The PDK used here is ASAP7 with modified .lib files: the timing, capacitance and power values were changed, while the .lef, .gds and wire RC files are unchanged. All results below are for the modified .lib, and differ from what the original PDK gives.

File: src/rtl/alu_op_sequencer.sv
// alu_op_sequencer: initiator-side sequencer for a one-hot-strobed combinational ALU.
// Accepts a request over valid/ready, drives registered operands plus one strobe,
// waits SETTLE cycles, then captures result/flags, computes signed overflow and
// returns the response over valid/ready.
module alu_op_sequencer #(
    parameter int unsigned WIDTH  = 32,
    parameter int unsigned SETTLE = 1
) (
    input  logic             clk,
    input  logic             rst,
    input  logic             req_valid,
    output logic             req_ready,
    input  logic [1:0]       req_op,
    input  logic [WIDTH-1:0] req_a,
    input  logic [WIDTH-1:0] req_b,
    output logic [WIDTH-1:0] alu_a,
    output logic [WIDTH-1:0] alu_b,
    output logic             alu_add,
    output logic             alu_inc,
    output logic             alu_neg,
    output logic             alu_sub,
    input  logic [WIDTH-1:0] alu_out,
    input  logic             alu_z,
    input  logic             alu_n,
    output logic             rsp_valid,
    input  logic             rsp_ready,
    output logic [WIDTH-1:0] rsp_data,
    output logic             rsp_z,
    output logic             rsp_n,
    output logic             rsp_v
);

    localparam int unsigned S = WIDTH - 1;
    localparam logic [3:0] CNT_LOAD = 4'(SETTLE - 1);
    localparam logic [WIDTH-1:0] MIN_NEG = {1'b1, {(WIDTH-1){1'b0}}};
    localparam logic [WIDTH-1:0] MAX_POS = {1'b0, {(WIDTH-1){1'b1}}};

    typedef enum logic [1:0] {
        ST_IDLE,
        ST_WAIT,
        ST_RESP
    } state_t;

    state_t           r_state;
    logic [3:0]       r_cnt;
    logic             r_req_ready;
    logic [WIDTH-1:0] r_alu_a;
    logic [WIDTH-1:0] r_alu_b;
    logic             r_add;
    logic             r_inc;
    logic             r_neg;
    logic             r_sub;
    logic             r_rsp_valid;
    logic [WIDTH-1:0] r_rsp_data;
    logic             r_rsp_z;
    logic             r_rsp_n;
    logic             r_rsp_v;
    logic             w_v;

    // Signed overflow of the operation currently strobed, from held operands and live ALU result
    always_comb begin
        w_v = 1'b0;
        if (r_add) begin
            w_v = (r_alu_a[S] == r_alu_b[S]) && (alu_out[S] != r_alu_a[S]);
        end else if (r_sub) begin
            w_v = (r_alu_a[S] != r_alu_b[S]) && (alu_out[S] != r_alu_b[S]);
        end else if (r_neg) begin
            w_v = (r_alu_a == MIN_NEG);
        end else if (r_inc) begin
            w_v = (r_alu_b == MAX_POS);
        end
    end

    // Request/settle/response state machine with all outputs registered
    always_ff @(posedge clk or posedge rst) begin
        if (rst) begin
            r_state     <= ST_IDLE;
            r_cnt       <= '0;
            r_req_ready <= 1'b1;
            r_alu_a     <= '0;
            r_alu_b     <= '0;
            r_add       <= 1'b0;
            r_inc       <= 1'b0;
            r_neg       <= 1'b0;
            r_sub       <= 1'b0;
            r_rsp_valid <= 1'b0;
            r_rsp_data  <= '0;
            r_rsp_z     <= 1'b0;
            r_rsp_n     <= 1'b0;
            r_rsp_v     <= 1'b0;
        end else begin
            case (r_state)
                ST_IDLE: begin
                    if (req_valid) begin
                        r_alu_a     <= req_a;
                        r_alu_b     <= req_b;
                        r_add       <= (req_op == 2'b00);
                        r_inc       <= (req_op == 2'b01);
                        r_neg       <= (req_op == 2'b10);
                        r_sub       <= (req_op == 2'b11);
                        r_cnt       <= CNT_LOAD;
                        r_req_ready <= 1'b0;
                        r_state     <= ST_WAIT;
                    end
                end
                ST_WAIT: begin
                    if (r_cnt == 4'd0) begin
                        r_rsp_data  <= alu_out;
                        r_rsp_z     <= alu_z;
                        r_rsp_n     <= alu_n;
                        r_rsp_v     <= w_v;
                        r_add       <= 1'b0;
                        r_inc       <= 1'b0;
                        r_neg       <= 1'b0;
                        r_sub       <= 1'b0;
                        r_rsp_valid <= 1'b1;
                        r_state     <= ST_RESP;
                    end else begin
                        r_cnt <= r_cnt - 4'd1;
                    end
                end
                ST_RESP: begin
                    if (rsp_ready) begin
                        r_rsp_valid <= 1'b0;
                        r_req_ready <= 1'b1;
                        r_state     <= ST_IDLE;
                    end
                end
                default: begin
                    r_state     <= ST_IDLE;
                    r_req_ready <= 1'b1;
                    r_rsp_valid <= 1'b0;
                    r_add       <= 1'b0;
                    r_inc       <= 1'b0;
                    r_neg       <= 1'b0;
                    r_sub       <= 1'b0;
                end
            endcase
        end
    end

    assign req_ready = r_req_ready;
    assign alu_a     = r_alu_a;
    assign alu_b     = r_alu_b;
    assign alu_add   = r_add;
    assign alu_inc   = r_inc;
    assign alu_neg   = r_neg;
    assign alu_sub   = r_sub;
    assign rsp_valid = r_rsp_valid;
    assign rsp_data  = r_rsp_data;
    assign rsp_z     = r_rsp_z;
    assign rsp_n     = r_rsp_n;
    assign rsp_v     = r_rsp_v;

endmodule

File: config.mk
export PLATFORM = asap7
export DESIGN_NAME = alu_op_sequencer
export DESIGN_NICKNAME = d
export VERILOG_FILES = /design/src/rtl/alu_op_sequencer.sv
export SDC_FILE = /design/constraint.sdc
export NUM_CORES = 1
export LEC_CHECK = 0
export ABC_AREA = 0
export BUFFER_PORTS_ARGS = -buffer_cell BUFx2_ASAP7_75t_R
export CORE_ASPECT_RATIO = 1.75
export CORE_MARGIN = 1
export CORE_UTILIZATION = 46
export CORNER = TC
export DETAILED_ROUTE_END_ITERATION = 10
export PLACE_DENSITY = 0.81
export REMOVE_ABC_BUFFERS = 1
export SETUP_SLACK_MARGIN = 40.0
export SLEW_MARGIN = 15
export SYNTH_ARGS = -nofsm -noshare
export SYNTH_HDL_FRONTEND = slang
export SYNTH_SLANG_ARGS = --single-unit
export TC_NLDM_LIB_FILES = /design/modified/asap7sc7p5t_AO_RVT_TT_nldm_211120.lib /design/modified/asap7sc7p5t_INVBUF_RVT_TT_nldm_220122.lib /design/modified/asap7sc7p5t_OA_RVT_TT_nldm_211120.lib /design/modified/asap7sc7p5t_SIMPLE_RVT_TT_nldm_211120.lib /design/modified/asap7sc7p5t_SEQ_RVT_TT_nldm_220123.lib
File: constraint.sdc
# times in ps, capacitances in fF
create_clock -name clk -period 445 [get_ports clk]
set_input_delay 89 -clock clk [delete_from_list [all_inputs] [get_ports clk]]
set_output_delay 89 -clock clk [all_outputs]
set_load 1 [all_outputs]
File: asap7_excerpts/config.mk
# From asap7/config.mk (excerpt)
# The design's config.mk overrides what is set with ?=.
export DONT_USE_CELLS          = *x1p*_ASAP7* *xp*_ASAP7*
export DONT_USE_CELLS          += SDF* ICG*
export MIN_ROUTING_LAYER       ?= M2
export MIN_CLK_ROUTING_LAYER   ?= M4
export MAX_ROUTING_LAYER       ?= M7
File: asap7_excerpts/tech.lef
# From asap7/lef/asap7_tech_1x_201209.lef (excerpt)
LAYER M1
  TYPE ROUTING ;
  DIRECTION VERTICAL ;
  PITCH 0.036 ;
  WIDTH 0.018 ;
END M1
LAYER M2
  TYPE ROUTING ;
  DIRECTION HORIZONTAL ;
  WIDTH 0.018 ;
  PITCH 0.045 0.036 ;
END M2
LAYER M3
  TYPE ROUTING ;
  DIRECTION VERTICAL ;
  PITCH 0.036 ;
  WIDTH 0.018 ;
END M3
LAYER M4
  TYPE ROUTING ;
  DIRECTION HORIZONTAL ;
  PITCH 0.048 ;
  WIDTH 0.024 ;
END M4
LAYER M5
  TYPE ROUTING ;
  DIRECTION VERTICAL ;
  PITCH 0.048 ;
  WIDTH 0.024 ;
END M5
LAYER M6
  TYPE ROUTING ;
  DIRECTION HORIZONTAL ;
  PITCH 0.064 ;
  WIDTH 0.032 ;
END M6
LAYER M7
  TYPE ROUTING ;
  DIRECTION VERTICAL ;
  PITCH 0.064 ;
  WIDTH 0.032 ;
  TYPE ROUTING ;
  DIRECTION VERTICAL ;
END M7
# From asap7/lef/asap7sc7p5t_28_R_1x_220121a.lef (excerpt)
SITE asap7sc7p5t
  CLASS CORE ;
  SIZE 0.054 BY 0.270 ;
END asap7sc7p5t
File: asap7_excerpts/setRC.tcl
# From asap7/setRC.tcl (excerpt)
# kohm/um and fF/um, for estimates until the routed wires are extracted.
set_layer_rc -layer M2 -resistance 4.62311E-02 -capacitance 1.84542E-01
set_layer_rc -layer M3 -resistance 3.63251E-02 -capacitance 1.53955E-01
set_layer_rc -layer M4 -resistance 2.03083E-02 -capacitance 1.89434E-01
set_layer_rc -layer M5 -resistance 1.93005E-02 -capacitance 1.71593E-01
set_layer_rc -layer M6 -resistance 1.18619E-02 -capacitance 1.76146E-01
set_layer_rc -layer M7 -resistance 1.25311E-02 -capacitance 1.47030E-01
set_wire_rc -signal -resistance 3.23151E-02 -capacitance 1.73323E-01
set_wire_rc -clock -resistance 5.13971E-02 -capacitance 1.44549E-01
File: asap7_excerpts/modified/cells.lib
/* modified .lib (not the original values) */
/* Excerpt of the modified library that the flow read. It holds, for a selection of cell families,
   the type with the most total area after synthesis of run 1. Some cells of the worst setup path
   after layout of run 1 are included. Delay tables are given for some arcs of that path, cut to the
   rows and columns near its slews and loads. Where several tables fit an arc's edges, the slowest
   sets its delay; tables that set no delay on this path are left out. The other tables are samples,
   cut to their first index points. Units and nominal conditions, the same in each file, are given
   once. Other cells, attributes and tables are omitted. */
/* /design/modified/asap7sc7p5t_AO_RVT_TT_nldm_211120.lib (modified) */
library (asap7sc7p5t_AO_RVT_TT_nldm_211120) {
  delay_model : table_lookup;
  capacitive_load_unit (1,ff);
  leakage_power_unit : "1pW";
  time_unit : "1ps";
  voltage_unit : "1V";
  nom_voltage : 0.7;
  lu_table_template (delay_template_7x7_x1) {
    variable_1 : input_net_transition;
    variable_2 : total_output_net_capacitance;
  }
  cell (AO21x1_ASAP7_75t_R) {
    area : 0.08748;
    leakage_power () {
      value : 143.173;
    }
    pin (Y) {
      direction : output;
      function : "(A1 * A2) + (B)";
      timing () {
        related_pin : "A1";
        timing_sense : positive_unate;
        timing_type : combinational;
        cell_rise (delay_template_7x7_x1) {
          index_1 ("5, 10");
          index_2 ("0.72, 1.44, 2.88");
          values ( \
            "14.3042, 17.1118, 22.2134", \
            "15.2547, 18.0609, 23.1578" \
          );
        }
      }
    }
    pin (A1) {
      direction : input;
      capacitance : 0.695031;
    }
    pin (A2) {
      direction : input;
      capacitance : 0.712525;
    }
    pin (B) {
      direction : input;
      capacitance : 0.713421;
    }
  }
}
/* /design/modified/asap7sc7p5t_INVBUF_RVT_TT_nldm_220122.lib (modified) */
library (asap7sc7p5t_INVBUF_RVT_TT_nldm_211120) {
  lu_table_template (delay_template_7x7_x1) {
    variable_1 : input_net_transition;
    variable_2 : total_output_net_capacitance;
  }
  cell (BUFx2_ASAP7_75t_R) {
    area : 0.0729;
    leakage_power () {
      value : 129.605;
    }
    pin (Y) {
      direction : output;
      function : "A";
    }
    pin (A) {
      direction : input;
      capacitance : 0.528936;
    }
  }
  cell (BUFx3_ASAP7_75t_R) {
    area : 0.08748;
    pin (Y) {
      direction : output;
      function : "A";
      timing () {
        related_pin : "A";
        timing_sense : positive_unate;
        timing_type : combinational;
        cell_rise (delay_template_7x7_x1) {
          index_1 ("80, 160, 320");
          index_2 ("5.76, 11.52, 23.04");
          values ( \
            "37.5802, 45.0896, 59.6999", \
            "46.896, 54.4224, 68.9824", \
            "58.9746, 66.7315, 81.1922" \
          );
        }
      }
    }
    pin (A) {
      direction : input;
      capacitance : 0.623294;
    }
  }
  cell (INVx1_ASAP7_75t_R) {
    area : 0.04374;
    leakage_power () {
      value : 41.9502;
    }
    pin (Y) {
      direction : output;
      function : "!A";
      timing () {
        related_pin : "A";
        timing_sense : negative_unate;
        timing_type : combinational;
        cell_rise (delay_template_7x7_x1) {
          index_1 ("5, 10, 20");
          index_2 ("0.72, 1.44");
          values ( \
            "5.38758, 7.67618", \
            "6.7855, 9.0604", \
            "9.0427, 11.9095" \
          );
        }
      }
    }
    pin (A) {
      direction : input;
      capacitance : 0.669522;
    }
  }
}
/* /design/modified/asap7sc7p5t_OA_RVT_TT_nldm_211120.lib (modified) */
library (asap7sc7p5t_OA_RVT_TT_nldm_211120) {
  lu_table_template (delay_template_7x7_x1) {
    variable_1 : input_net_transition;
    variable_2 : total_output_net_capacitance;
  }
  power_lut_template (power_template_7x7_x1) {
    variable_1 : input_transition_time;
    variable_2 : total_output_net_capacitance;
  }
  cell (OA21x2_ASAP7_75t_R) {
    area : 0.10206;
    leakage_power () {
      value : 152.927;
    }
    pin (Y) {
      direction : output;
      function : "(A1 * B) + (A2 * B)";
      timing () {
        related_pin : "B";
        timing_sense : positive_unate;
        timing_type : combinational;
        when : "(A1 * !A2)";
        cell_rise (delay_template_7x7_x1) {
          index_1 ("5, 10, 20");
          index_2 ("1.44, 2.88");
          values ( \
            "21.139, 24.7064", \
            "22.2553, 25.821", \
            "24.4754, 28.0354" \
          );
        }
      }
      internal_power () {
        related_pin : "B";
        when : "(!A1 * A2)";
        rise_power (power_template_7x7_x1) {
          index_1 ("5, 10, 20");
          index_2 ("1.44, 2.88");
          values ( \
            "0.200809, 0.210513", \
            "0.196528, 0.20594", \
            "0.19169, 0.196048" \
          );
        }
      }
    }
    pin (A1) {
      direction : input;
      capacitance : 0.798745;
    }
    pin (A2) {
      direction : input;
      capacitance : 0.842243;
    }
    pin (B) {
      direction : input;
      capacitance : 0.824622;
    }
  }
}
/* /design/modified/asap7sc7p5t_SIMPLE_RVT_TT_nldm_211120.lib (modified) */
library (asap7sc7p5t_SIMPLE_RVT_TT_nldm_211120) {
  lu_table_template (delay_template_7x7_x1) {
    variable_1 : input_net_transition;
    variable_2 : total_output_net_capacitance;
  }
  power_lut_template (power_template_7x7_x1) {
    variable_1 : input_transition_time;
    variable_2 : total_output_net_capacitance;
  }
  cell (AND3x1_ASAP7_75t_R) {
    area : 0.08748;
    pin (Y) {
      direction : output;
      function : "(A * B * C)";
      timing () {
        related_pin : "C";
        timing_sense : positive_unate;
        timing_type : combinational;
        cell_rise (delay_template_7x7_x1) {
          index_1 ("20, 40, 80");
          index_2 ("2.88, 5.76, 11.52");
          values ( \
            "52.1479, 69.1514, 102.074", \
            "56.5979, 73.6836, 106.643", \
            "63.2887, 80.7227, 113.792" \
          );
        }
      }
    }
    pin (A) {
      direction : input;
      capacitance : 0.607448;
    }
    pin (B) {
      direction : input;
      capacitance : 0.569605;
    }
    pin (C) {
      direction : input;
      capacitance : 0.568859;
    }
  }
  cell (AND4x1_ASAP7_75t_R) {
    area : 0.10206;
    leakage_power () {
      value : 55.2767;
    }
    pin (Y) {
      direction : output;
      function : "(A * B * C * D)";
    }
    pin (A) {
      direction : input;
      capacitance : 0.612459;
    }
    pin (B) {
      direction : input;
      capacitance : 0.569097;
    }
    pin (C) {
      direction : input;
      capacitance : 0.565783;
    }
    pin (D) {
      direction : input;
      capacitance : 0.584812;
    }
  }
  cell (NAND2x1_ASAP7_75t_R) {
    area : 0.08748;
    leakage_power () {
      value : 69.339;
    }
    pin (Y) {
      direction : output;
      function : "(!A) + (!B)";
      timing () {
        related_pin : "A";
        timing_sense : negative_unate;
        timing_type : combinational;
        cell_rise (delay_template_7x7_x1) {
          index_1 ("5, 10");
          index_2 ("0.72, 1.44");
          values ( \
            "15.6694, 20.1454", \
            "18.2597, 22.8825" \
          );
        }
      }
    }
    pin (A) {
      direction : input;
      capacitance : 1.23773;
    }
    pin (B) {
      direction : input;
      capacitance : 1.23791;
    }
  }
  cell (NOR2x1_ASAP7_75t_R) {
    area : 0.08748;
    leakage_power () {
      value : 53.3408;
    }
    pin (Y) {
      direction : output;
      function : "(!A * !B)";
      timing () {
        related_pin : "A";
        timing_sense : negative_unate;
        timing_type : combinational;
        cell_rise (delay_template_7x7_x1) {
          index_1 ("5, 10");
          index_2 ("0.72, 1.44");
          values ( \
            "8.64141, 11.2537", \
            "10.0414, 12.6743" \
          );
        }
      }
    }
    pin (A) {
      direction : input;
      capacitance : 0.941278;
    }
    pin (B) {
      direction : input;
      capacitance : 0.956149;
    }
  }
  cell (OR2x2_ASAP7_75t_R) {
    area : 0.08748;
    leakage_power () {
      value : 126.156;
    }
    pin (Y) {
      direction : output;
      function : "(A) + (B)";
      timing () {
        related_pin : "B";
        timing_sense : positive_unate;
        timing_type : combinational;
        cell_rise (delay_template_7x7_x1) {
          index_1 ("20, 40, 80, 160");
          index_2 ("1.44, 2.88");
          values ( \
            "21.327, 24.457", \
            "26.5114, 29.7083", \
            "33.6073, 36.9265", \
            "43.1679, 46.7362" \
          );
        }
      }
      internal_power () {
        related_pin : "B";
        rise_power (power_template_7x7_x1) {
          index_1 ("5, 10, 20");
          index_2 ("1.44, 2.88");
          values ( \
            "0.152383, 0.160154", \
            "0.14892, 0.156632", \
            "0.141476, 0.146987" \
          );
        }
      }
    }
    pin (A) {
      direction : input;
      capacitance : 0.587792;
    }
    pin (B) {
      direction : input;
      capacitance : 0.604086;
    }
  }
  cell (TIEHIx1_ASAP7_75t_R) {
    area : 0.04374;
    leakage_power () {
      value : 0.675161;
    }
    pin (H) {
      direction : output;
      function : "1";
    }
  }
}
/* /design/modified/asap7sc7p5t_SEQ_RVT_TT_nldm_220123.lib (modified) */
library (asap7sc7p5t_SEQ_RVT_TT_nldm_220123) {
  lu_table_template (delay_template_7x7) {
    variable_1 : input_net_transition;
    variable_2 : total_output_net_capacitance;
  }
  power_lut_template (passive_power_template_7x1) {
    variable_1 : input_transition_time;
  }
  cell (DFFASRHQNx1_ASAP7_75t_R) {
    area : 0.37908;
    leakage_power () {
      value : 164.476;
    }
    pin (QN) {
      direction : output;
      function : "IQN";
      timing () {
        related_pin : "CLK";
        timing_sense : non_unate;
        timing_type : rising_edge;
        cell_rise (delay_template_7x7) {
          index_1 ("20, 40");
          index_2 ("2.88, 5.76, 11.52, 23.04");
          values ( \
            "61.6826, 74.0934, 95.4765, 135.822", \
            "66.5878, 79.0021, 100.364, 140.848" \
          );
        }
      }
    }
    pin (CLK) {
      direction : input;
      capacitance : 0.513818;
      internal_power () {
        when : "(!D * !RESETN * !SETN * !QN)";
        rise_power (passive_power_template_7x1) {
          index_1 ("5, 10, 20");
          values ( \
            "0.18157, 0.179593, 0.176275" \
          );
        }
      }
    }
    pin (D) {
      direction : input;
      capacitance : 0.623464;
    }
    pin (RESETN) {
      direction : input;
      capacitance : 0.821167;
    }
    pin (SETN) {
      direction : input;
      capacitance : 1.19819;
    }
    ff (IQN,IQNN) {
      clear : "!SETN";
      clocked_on : "CLK";
      next_state : "!D";
      preset : "!RESETN";
    }
  }
}
# results with the modified .lib
# The excerpt's cells in the synthesized netlist of run 1
synth_cell_usage:
  columns: ["cell", "count", "area_um2"]
  rows:
  - ["DFFASRHQNx1", 111, 42.078]
  - ["OA21x2", 99, 10.104]
  - ["OR2x2", 99, 8.661]
  - ["INVx1", 115, 5.030]
  - ["BUFx2", 17, 1.239]
  - ["AO21x1", 13, 1.137]
  - ["AND4x1", 7, 0.714]
  - ["BUFx3", 8, 0.700]
  - ["AND3x1", 7, 0.612]
  - ["NAND2x1", 5, 0.437]
  - ["NOR2x1", 5, 0.437]
  - ["TIEHIx1", 1, 0.044]
  - ["types not in the excerpt (16)", 30, 3.470]
  - ["all cells", 517, 74.664]

# Worst setup path after layout of run 1, arc by arc
# Extracted parasitics: loads include the wires, and delays are computed at the effective capacitance, not at the whole load.
layout_path_start:
  kind: "register to register"
  launch_clock_arrival_ps: 62.7
layout_path_arcs:
  columns: ["cell", "pins", "edge_in_out", "wire_delay_in_ps", "input_transition_ps", "fanout", "load_cap_fF", "arc_delay_ps"]
  rows:
  - ["DFFASRHQNx1", "CLK->QN", "rise->rise", 0.0, 28.2, 7, 6.94, 80.3]
  - ["AND4x1", "C->Y", "rise->rise", 0.3, 66.1, 4, 3.68, 77.0]
  - ["AND3x1", "C->Y", "rise->rise", 0.1, 59.7, 9, 6.72, 82.2]
  - ["BUFx3", "A->Y", "rise->rise", 1.0, 96.7, 18, 13.18, 47.4]
  - ["OR2x2", "B->Y", "rise->rise", 3.8, 46.1, 1, 1.16, 26.9]
  - ["OA21x2", "B->Y", "rise->rise", 0.2, 10.1, 1, 0.67, 20.3]
layout_path_end:
  arrival_time_ps: 402.4
  required_time_ps: 493.7
  path_slack_ps: 91.3

# results with the modified .lib
==> results_dict.tcl, run 1 <==
set metrics [dict create \
    status "completed" \
    die_w_um 11.63 \
    netlist-cell-type-count 28 \
    whs_ps 43.23 \
    m2_length_um 542 \
    synth_cells 517 \
    async_flop_share_pct 100.0 \
    grt_pass1_wl_um 2610 \
    power_frac_comb_pct 57.8 \
    synth_fa_ha_area_share_pct 0 \
    insertedDiodeCount 0 \
    cts_buffer_depth 2 \
    peakVddDrop_mv 5.717 \
    p_per_area_mw_per_mm2 13910 \
    grt_pass1_vias 5472 \
    drt_iter0_drc 102 \
    setup_viol 0 \
    cp_slowest_cell "AND3x1" \
    grt_max_degree 65 \
    yosys-top-cells-area "DFFASRHQNx1 (56%), OA21x2 (14%), OR2x2 (12%)" \
    worstSetupEndpointType "register" \
    postCtsSetupBuffers 0 \
    start_kind "register" \
    worst_pin_slew_ps 178.5 \
    grt_overflow 0 \
    routabilityCongestion 0.5324 \
    final_core_util_pct 61.63 \
    dr_wl_m3_um 822 \
    route.detailed.drc 0 \
    ctsResizeCount 0 \
    syn_to_final_growth_pct 32.06 \
    pin_count 209 \
    cp.required_ps 494 \
    period_minus_slack_ps 353.7 \
    yosys.area.top_type_share_pct 56.36 \
    wl_m4_um 185 \
    synth_top_area_cell "DFFASRHQNx1" \
    nets 933 \
    start_util_pct 46.66 \
    synth.most_common_cell "INVx1" \
    die_y_um 18.85 \
    dpl_cell_area_um2 97.23 \
    fillers 870 \
    synth_compound_area_share_pct 16.23 \
    clock_latency_ps 65 \
    via_per_inst 5.780 \
    synth_area_um2 74.66 \
    clockRootBuffer "BUFx4" \
    worst_path_largest_cell_delay_ps 82 \
    cts_max_level 3 \
    period_share_pct 79.48 \
    crit_arrival_ps 402 \
    path_max_fanout 18 \
    maxCapViolCount 0 \
    clk_pin_slew_worst_paths_ps 31 \
    finalInstanceArea_um2 98.60 \
    cts_tree "built" \
    synth-xor-area-share_pct 0 \
    ys.flop_type "DFFASRHQNx1" \
    postRouteWirelength_um 1643 \
    netSwitchingPower_w 0.0005377 \
    synth_comb_area_leader "simple AND/OR/NAND/NOR gates" \
    timing_worst_setup_path_type "reg -> reg" \
    wl_per_cell_um 1.717 \
    placed_cells 942 \
    intPower_w 0.0008333 \
    first_pass_iters 3 \
    p_clk_share_pct 10.9 \
    synth-seq-cells 111 \
    worstHoldPathType "in -> reg" \
    leakage_nw 53.12 \
    cts.sinks 111 \
    rsz0062_at_grt "false" \
    crit_chain "AND4x1, AND3x1, BUFx3, OR2x2, OA21x2" \
    die_area_um2 219.3 \
    grt_usage_pct 9.123 \
    drive_above_1_share_pct 52.46 \
    postRouteAntennaNets 0 \
    clock_skew_ps 4.501 \
    rows 62 \
    place_hpwl_um 1285 \
    yosysSeqAreaShare_pct 56.36 \
    cts_hold_buffers 0 \
    postSynthAreaPerCell_um2 0.1444 \
    vias 5531 \
    maxSlewViolCount 0 \
    cts_buffers 9 \
    final_hold_viol_count 0 \
    design.core.area_um2 160.0 \
    yosysWarnings 1 \
    instances_no_fill 957 \
    p_seq_share_pct 31.3 \
    io_buffer_count 208 \
    swShare_pct 39.22 \
    yosys-top-cells-count "INVx1 (115), DFFASRHQNx1 (111), OA21x2 (99), OR2x2 (99), BUFx2 (17)" \
    max_freq_ghz 2.827 \
    yosys.area_share.simple_pct 17.85 \
    max-slew-margin-rel_pct 44.23 \
]
## power by group through the flow
| stage | registers, W | logic, W | clock network (W) |
|---|---|---|---|
| detailed placement | 0.000438 | 0.000795 | 0 |
| finish | 0.000430 | 0.000792 | 0.000149 |
| CTS | 0.000431 | 0.000799 | 0.000153 |
| global route | 0.000438 | 0.000830 | 0.000161 |
| floorplan | 0.000426 | 0.000561 | 0 |
| global placement | 0.000434 | 0.000790 | 0 |
## metrics by stage
step                worst slack (ps)   power, W  setup TNS (ps)
floorplan                     -301.4  0.0009863          -20028
global placement               102.8   0.001224               0
detailed placement             97.57   0.001233               0
CTS                            91.49   0.001383               0
global route                   80.53   0.001429               0
finish                         91.30   0.001371               0
## kinds of logic after synthesis
family / Yosys count
other cells: 1
buf+inv: 142
flops: 111
simple gates: 144
compound gates: 119
## registers in the layout, indices dropped and copies added, names as in the netlist
name	flops
alu_a	32
alu_add	1
alu_b	32
alu_inc	1
alu_neg	1
alu_sub	1
r_cnt	4
r_state	2
req_ready	1
rsp_data	32
rsp_n	1
rsp_v	1
rsp_valid	1
rsp_z	1
## area by class of cell
type	count	area, µm²	area share (%)
Multi-Input combinational cell	263	25.44	25.80
Inverter	117	5.205	5.279
Clock inverter	4	0.2624	0.2662
Sequential cell	111	42.08	42.67
Tie cell	111	4.855	4.924
Clock buffer	11	1.108	1.124
Tap cell	124	3.616	3.667
Timing Repair Buffer	216	16.04	16.26
## cells in the final DEF, fill, tap and decap left out, types with 5 or more instances in the layout
cell         count
NOR2x1           5
OR2x2           99
OA21x2          99
BUFx3            5
AND3x1           7
BUFx4            9
NAND2x1          5
DFFASRHQNx1    111
TIEHIx1        111
INVx1          113
BUFx2          209
AND4x1           7
AO21x1          13
AND5x1           6
## routing by layer
| metal | share of wire, % | global-route usage (%) |
|---|---|---|
| M2 | 33 | 18.51 |
| M6 | 0 | 0 |
| M3 | 50 | 18.64 |
| M4 | 11 | 3.821 |
| M7 | 0 | 0 |
| M5 | 5.6 | 3.916 |
## worst paths after layout
path | endpoint | from | cells after the start | slack, ps
min | rsp_data[1] | alu_out[1] | 2 | 43
max reg2reg | rsp_data[7] | r_cnt[0] | 5 | 91
min reg2reg | r_cnt[3] | r_cnt[3] | 1 | 51
min in group asynchronous | rsp_data[3] | rst | 2 | 55
max in group asynchronous | alu_b[14] | rst | 3 | 270
max | rsp_data[7] | r_cnt[0] | 5 | 91
## critical path: cells and delay by family (launching register included)
kind                   cells  cell delay [ps]
DFF                        1               80
and+or+nand+nor            3              186
buffers and inverters      1               47
AOI/OAI and AO/OA          1               20
Power figures use the tool's default switching activity.
==> inputs of run 2 (changes only) <==
--- a/config.mk
+++ b/config.mk
@@ -9,10 +9,10 @@
 export BUFFER_PORTS_ARGS = -buffer_cell BUFx2_ASAP7_75t_R
 export CORE_ASPECT_RATIO = 1.75
 export CORE_MARGIN = 1
-export CORE_UTILIZATION = 46
+export CORE_UTILIZATION = 51
 export CORNER = TC
 export DETAILED_ROUTE_END_ITERATION = 10
-export PLACE_DENSITY = 0.81
+export PLACE_DENSITY = 0.85
 export REMOVE_ABC_BUFFERS = 1
 export SETUP_SLACK_MARGIN = 40.0
 export SLEW_MARGIN = 15
==> constraint.sdc (replaced) <==
# times in ps, capacitances in fF
create_clock -name clk -period 350 [get_ports clk]
set_input_delay 70 -clock clk [delete_from_list [all_inputs] [get_ports clk]]
set_output_delay 70 -clock clk [all_outputs]
set_load 1 [all_outputs]
# results with the modified .lib
==> results_dict.tcl, run 2 (synthesis results as in run 1) <==
set metrics [dict create \
    r2r_setup_slack_ps 42 \
    timing.rr.end "rsp_v" \
    cp.required_ps 401 \
    worst_pin_slew_ps 118.0 \
    start_util_pct 52.56 \
    syn_to_final_growth_pct 34.80 \
    io_buffer_count 208 \
    maxSlewViolCount 0 \
    final_core_util_pct 70.84 \
    max-slew-margin-rel_pct 63.12 \
    dpl_cell_area_um2 97.64 \
    setup_viol 0 \
    timing_worst_setup_path_type "reg -> reg" \
    cts.sinks 111 \
    die_w_um 11.15 \
    postRouteWirelength_um 1715 \
    cts_max_level 3 \
    insertedDiodeCount 0 \
    clock_latency_ps 67 \
    rsz0062_at_grt "true" \
    period_share_pct 88.08 \
    hold_path_end "rsp_data[16]" \
    postRouteAntennaNets 0 \
    crit_chain "AND4x1, AND5x1, AND4x1, AND4x1, AO32x1, AO21x2" \
    grt_pass1_wl_um 2710 \
    grt_pass1_vias 5668 \
    reg2reg_depth 6 \
    pin_count 209 \
    nets 948 \
    p_per_area_mw_per_mm2 17990 \
    grt_overflow 0 \
    worstSetupEndpointType "register" \
    whs_ps 21.21 \
    fillers 709 \
    first_pass_iters 4 \
    finalInstanceArea_um2 100.6 \
    drt_iter0_drc 146 \
    cts_buffer_depth 2 \
    place_ws_ps 38.00 \
    cts_tree "built" \
    min_from "alu_out[16]" \
    wl_m4_um 205 \
    rows 58 \
    drive_above_1_share_pct 53.59 \
    die_y_um 18.01 \
    maxCapViolCount 0 \
    max_freq_ghz 3.244 \
    worst_slack_ps 41.71 \
    final.setup.tns_ps 0 \
    final_hold_viol_count 0 \
    cts_buffers 9 \
    m2_length_um 540 \
    status "completed" \
    dr_wl_m3_um 866 \
    period_minus_slack_ps 308.3 \
    place_hpwl_um 1395 \
    grt_usage_pct 10.46 \
    clk_pin_slew_worst_paths_ps 35 \
    via_per_inst 5.829 \
    route.detailed.drc 0 \
    routabilityCongestion 0.5725 \
    final_cell_mix "BUFx2 (208), INVx1 (113), DFFASRHQNx1 (111), TIEHIx1 (111)" \
    design.core.area_um2 142.1 \
    start_kind "register" \
    worstHoldPathType "in -> reg" \
    clock_skew_ps 6.074 \
    crit_arrival_ps 359 \
    cts_hold_buffers 0 \
    grt_max_degree 50 \
    worst_path_largest_cell_delay_ps 58 \
    rr_startpoint "alu_a[25]" \
    leakage_nw 55.41 \
    hold_depth 2 \
    die_area_um2 200.7 \
    vias 5625 \
    final_common_cell "BUFx2" \
    crit_path_frequent_cell "AND4x1" \
    path_max_fanout 2 \
    cp_slowest_cell "DFFASRHQNx1" \
    wl_per_cell_um 1.777 \
    peakVddDrop_mv 5.493 \
    clockRootBuffer "BUFx4" \
]
## run 2: worst max path at each step
stage                           from  endpoint  slack (ps)  cells after the start
after floorplan           r_state[1]  alu_a[0]        -396                      3
after global placement     alu_a[24]     rsp_v          42                      6
after detailed placement   alu_a[25]     rsp_v          38                      6
after CTS                  alu_a[16]     rsp_v          39                      6
after global routing       alu_a[25]     rsp_v          36                      6
final                      alu_a[25]     rsp_v          42                      6
## run 2: where the power goes
| group | total [W] | internal (W) | leakage [nW] | switching, W |
|---|---|---|---|---|
| clock | 0.000211 | 0.0000693 | 1.78 | 0.000141 |
| combinational | 0.00105 | 0.000582 | 41.9 | 0.000471 |
| sequential | 0.000546 | 0.000440 | 11.7 | 0.000107 |
| total | 0.00181 | 0.00109 | 55.4 | 0.000720 |
## run 2: layout make-up
cell class	count	area (µm²)	share of cell area, %
multi-input combinational	263	25.59	25.42
clock inverter	6	1.035	1.029
sequential	111	42.08	41.81
clock buffer	10	1.035	1.029
tap	116	3.383	3.361
tie	111	4.855	4.824
inverter	117	5.205	5.172
timing repair buffer	231	17.47	17.35
## run 2: metrics by stage
step           cells  power, W
2_1_floorplan    602  0.001254
3_3_place_gp     940  0.001564
3_5_place_dp     940  0.001585
4_1_cts          960  0.001805
5_1_grt          965  0.001882
6_report         965  0.001811
## run 2: metal layers
metal  up-vias  track usage (%)  part of all wire, %
M5           0            4.177                  6.0
M2        2983            21.34                   31
M3         399            22.04                   50
M6           0                0                    0
M4          98            3.738                   12
M1        2145                -                    -
M7           -                0                    0
## run 2: repair_timing
item / in CTS / in global routing
setup buffers: 4 / 5
pin swaps: 4 / 5
setup endpoints to repair: 20 / 29
gates resized for setup: 1 / 1
## run 2: critical path: cells and delay by family (launching register included)
| family | cells | cell delay (ps) |
|---|---|---|
| AO/OA/AOI/OAI | 2 | 40 |
| flip-flops | 1 | 58 |
| AND/OR/NAND/NOR | 4 | 194 |
==> inputs of run 3 (changes only) <==
--- a/config.mk
+++ b/config.mk
@@ -5,11 +5,11 @@
 export SDC_FILE = /design/constraint.sdc
 export NUM_CORES = 1
 export LEC_CHECK = 0
-export ABC_AREA = 0
+export ABC_AREA = 1
 export BUFFER_PORTS_ARGS = -buffer_cell BUFx2_ASAP7_75t_R
 export CORE_ASPECT_RATIO = 1.75
 export CORE_MARGIN = 1
-export CORE_UTILIZATION = 51
+export CORE_UTILIZATION = 52
 export CORNER = TC
 export DETAILED_ROUTE_END_ITERATION = 10
 export PLACE_DENSITY = 0.85
# results with the modified .lib
==> results_dict.tcl, run 3 <==
set metrics [dict create \
    finalInstanceArea_um2 104.9 \
    cts_hold_buffers 0 \
    power_frac_comb_pct 54.3 \
    p_clk_share_pct 12.0 \
    dr_wl_m3_um 840 \
    path_max_fanout 66 \
    synth_compound_area_share_pct 13.74 \
    grt_overflow 0 \
    top_layer "M5" \
    syn_to_final_growth_pct 31.72 \
    cts_tree "built" \
    timing_worst_setup_path_type "reg -> reg" \
    clockRootBuffer "BUFx4" \
    worst_pin_slew_ps 183.6 \
    die_y_um 18.37 \
    fillers 822 \
    clock_skew_ps 5.318 \
    cts_max_level 3 \
    start_util_pct 52.91 \
    wl_m4_um 146 \
    clock_latency_ps 65 \
    leakage_nw 51.31 \
    max-slew-margin-rel_pct 42.63 \
    crit_arrival_ps 365 \
    swShare_pct 46.57 \
    ctsResizeCount 0 \
    place_hpwl_um 1350 \
    synth_area_um2 79.61 \
    postCtsSetupBuffers 0 \
    whs_ps 16.88 \
    intPower_w 0.0009290 \
    route.detailed.drc 0 \
    worstSetupEndpointType "register" \
    die_area_um2 208.5 \
    yosys.area_share.simple_pct 21.15 \
    async_flop_share_pct 100.0 \
    worst_slack_ps 45.75 \
    ys.flop_type "DFFASRHQNx1" \
    max_freq_ghz 3.287 \
    worstHoldPathType "in -> reg" \
    vias 5825 \
    yosysWarnings 1 \
    synth-xor-area-share_pct 0 \
    final_cell_mix "BUFx2 (209), INVx1 (171), NOR2x1 (152)" \
    rows 60 \
    m2_length_um 485 \
    synth_fa_ha_area_share_pct 0 \
    status "completed" \
    maxSlewViolCount 0 \
    p_seq_share_pct 33.7 \
    peakVddDrop_mv 7.298 \
    design.core.area_um2 150.5 \
    setup_viol 0 \
    postRouteAntennaNets 0 \
    synth-seq-cells 111 \
    cts_buffer_depth 2 \
    netSwitchingPower_w 0.0008096 \
    period_minus_slack_ps 304.3 \
    maxCapViolCount 0 \
    yosys-top-cells-count "INVx1 (172), NOR2x1 (152), DFFASRHQNx1 (111)" \
    start_kind "register" \
    period_share_pct 86.93 \
    clk_pin_slew_worst_paths_ps 35 \
    final_hold_viol_count 0 \
    die_w_um 11.35 \
    routabilityCongestion 0.5545 \
    p_per_area_mw_per_mm2 16580 \
    io_buffer_count 208 \
    grt_max_degree 67 \
    final_common_cell "BUFx2" \
    rsz0062_at_grt "false" \
    first_pass_iters 4 \
    instances_no_fill 1054 \
    netlist-cell-type-count 21 \
    synth_top_area_cell "DFFASRHQNx1" \
    cts_buffers 9 \
    cts.sinks 111 \
    place_ws_ps 62.92 \
    nets 1033 \
    postSynthAreaPerCell_um2 0.1305 \
    placed_cells 1038 \
    dpl_cell_area_um2 102.6 \
    pin_count 209 \
    grt_pass1_wl_um 2591 \
    wl_per_cell_um 1.556 \
    synth.most_common_cell "INVx1" \
    grt_usage_pct 9.705 \
    yosys-top-cells-area "DFFASRHQNx1 (53%), NOR2x1 (17%), AO21x1 (12%)" \
    final_core_util_pct 69.69 \
    postRouteWirelength_um 1640 \
    yosysSeqAreaShare_pct 52.86 \
    insertedDiodeCount 0 \
    via_per_inst 5.527 \
    grt_pass1_vias 5722 \
    drt_iter0_drc 213 \
    synth_cells 610 \
    synth_comb_area_leader "simple AND/OR/NAND/NOR gates" \
    drive_above_1_share_pct 27.94 \
    cp.required_ps 411 \
    yosys.area.top_type_share_pct 52.86 \
]
-- run 3: cell count changes after synthesis, moves of 5 or more --
cell / delta
OA21x2: -93
INVx1: +57
BUFx2: -5
OR2x2: -99
AO21x1: +93
AND4x1: -7
AND2x2: +7
NOR2x1: +147
NAND2x1: -5
AND5x1: -6
NOR3x1: +9
-- run 3: area by class of cell --
| type | count | area (µm²) | area share [%] |
|---|---|---|---|
| inverter | 174 | 7.669 | 7.314 |
| clock buffer | 10 | 0.9914 | 0.9455 |
| clock inverter | 6 | 1.254 | 1.196 |
| tap | 120 | 3.499 | 3.337 |
| multi-input combinational | 302 | 27.77 | 26.49 |
| timing repair buffer | 220 | 16.74 | 15.96 |
| sequential | 111 | 42.08 | 40.13 |
| tie | 111 | 4.855 | 4.630 |
-- run 3: cell families (layout without fill, tap and decap cells) --
| group | after synthesis | count (layout) |
|---|---|---|
| buffers and inverters | 196 | 410 |
| flip-flops | 111 | 111 |
| other | 1 | 111 |
| AO/OA/AOI/OAI | 121 | 121 |
| AND/OR/NAND/NOR | 181 | 181 |
-- run 3: worst max-delay path, cell delays in order, from the launching register on --
cell and delay, ps:
DFFASRHQNx1 68, AND3x4 48, AND3x1 63, BUFx10 48, NOR2x1 22, AO21x1 22
-- run 3: metal layers --
layer	vias up	global-route usage, %
M1	2304	-
M2	3017	17.69
M3	355	20.36
M4	149	3.344
M5	0	6.352
M6	0	0
M7	-	0
-- run 3: final timing paths --
| kind | cells past startpoint | to | from | slack (ps) |
|---|---|---|---|---|
| max reg2reg | 5 | rsp_data[12] | r_cnt[2] | 46 |
| min | 2 | rsp_data[24] | alu_out[24] | 17 |
| min in group asynchronous | 2 | alu_a[20] | rst | 21 |
| min reg2reg | 2 | req_ready | req_ready | 62 |
| max | 5 | rsp_data[12] | r_cnt[2] | 46 |
| max in group asynchronous | 3 | alu_a[25] | rst | 212 |
-- run 3: power by group through the flow --
stage / logic, W / registers (W) / clock network [W]
2_1_floorplan: 0.000665 / 0.000570 / 0
3_3_place_gp: 0.000935 / 0.000590 / 0
3_5_place_dp: 0.000948 / 0.000593 / 0
4_1_cts: 0.000950 / 0.000586 / 0.000213
5_1_grt: 0.000994 / 0.000598 / 0.000223
6_report: 0.000943 / 0.000586 / 0.000209
-- run 3: per-stage QoR --
step	total power [W]	TNS (ps)
floorplan	0.001235	-25252
global placement	0.001525	0
detailed placement	0.001541	0
CTS	0.001749	0
global route	0.001815	0
finish	0.001739	0
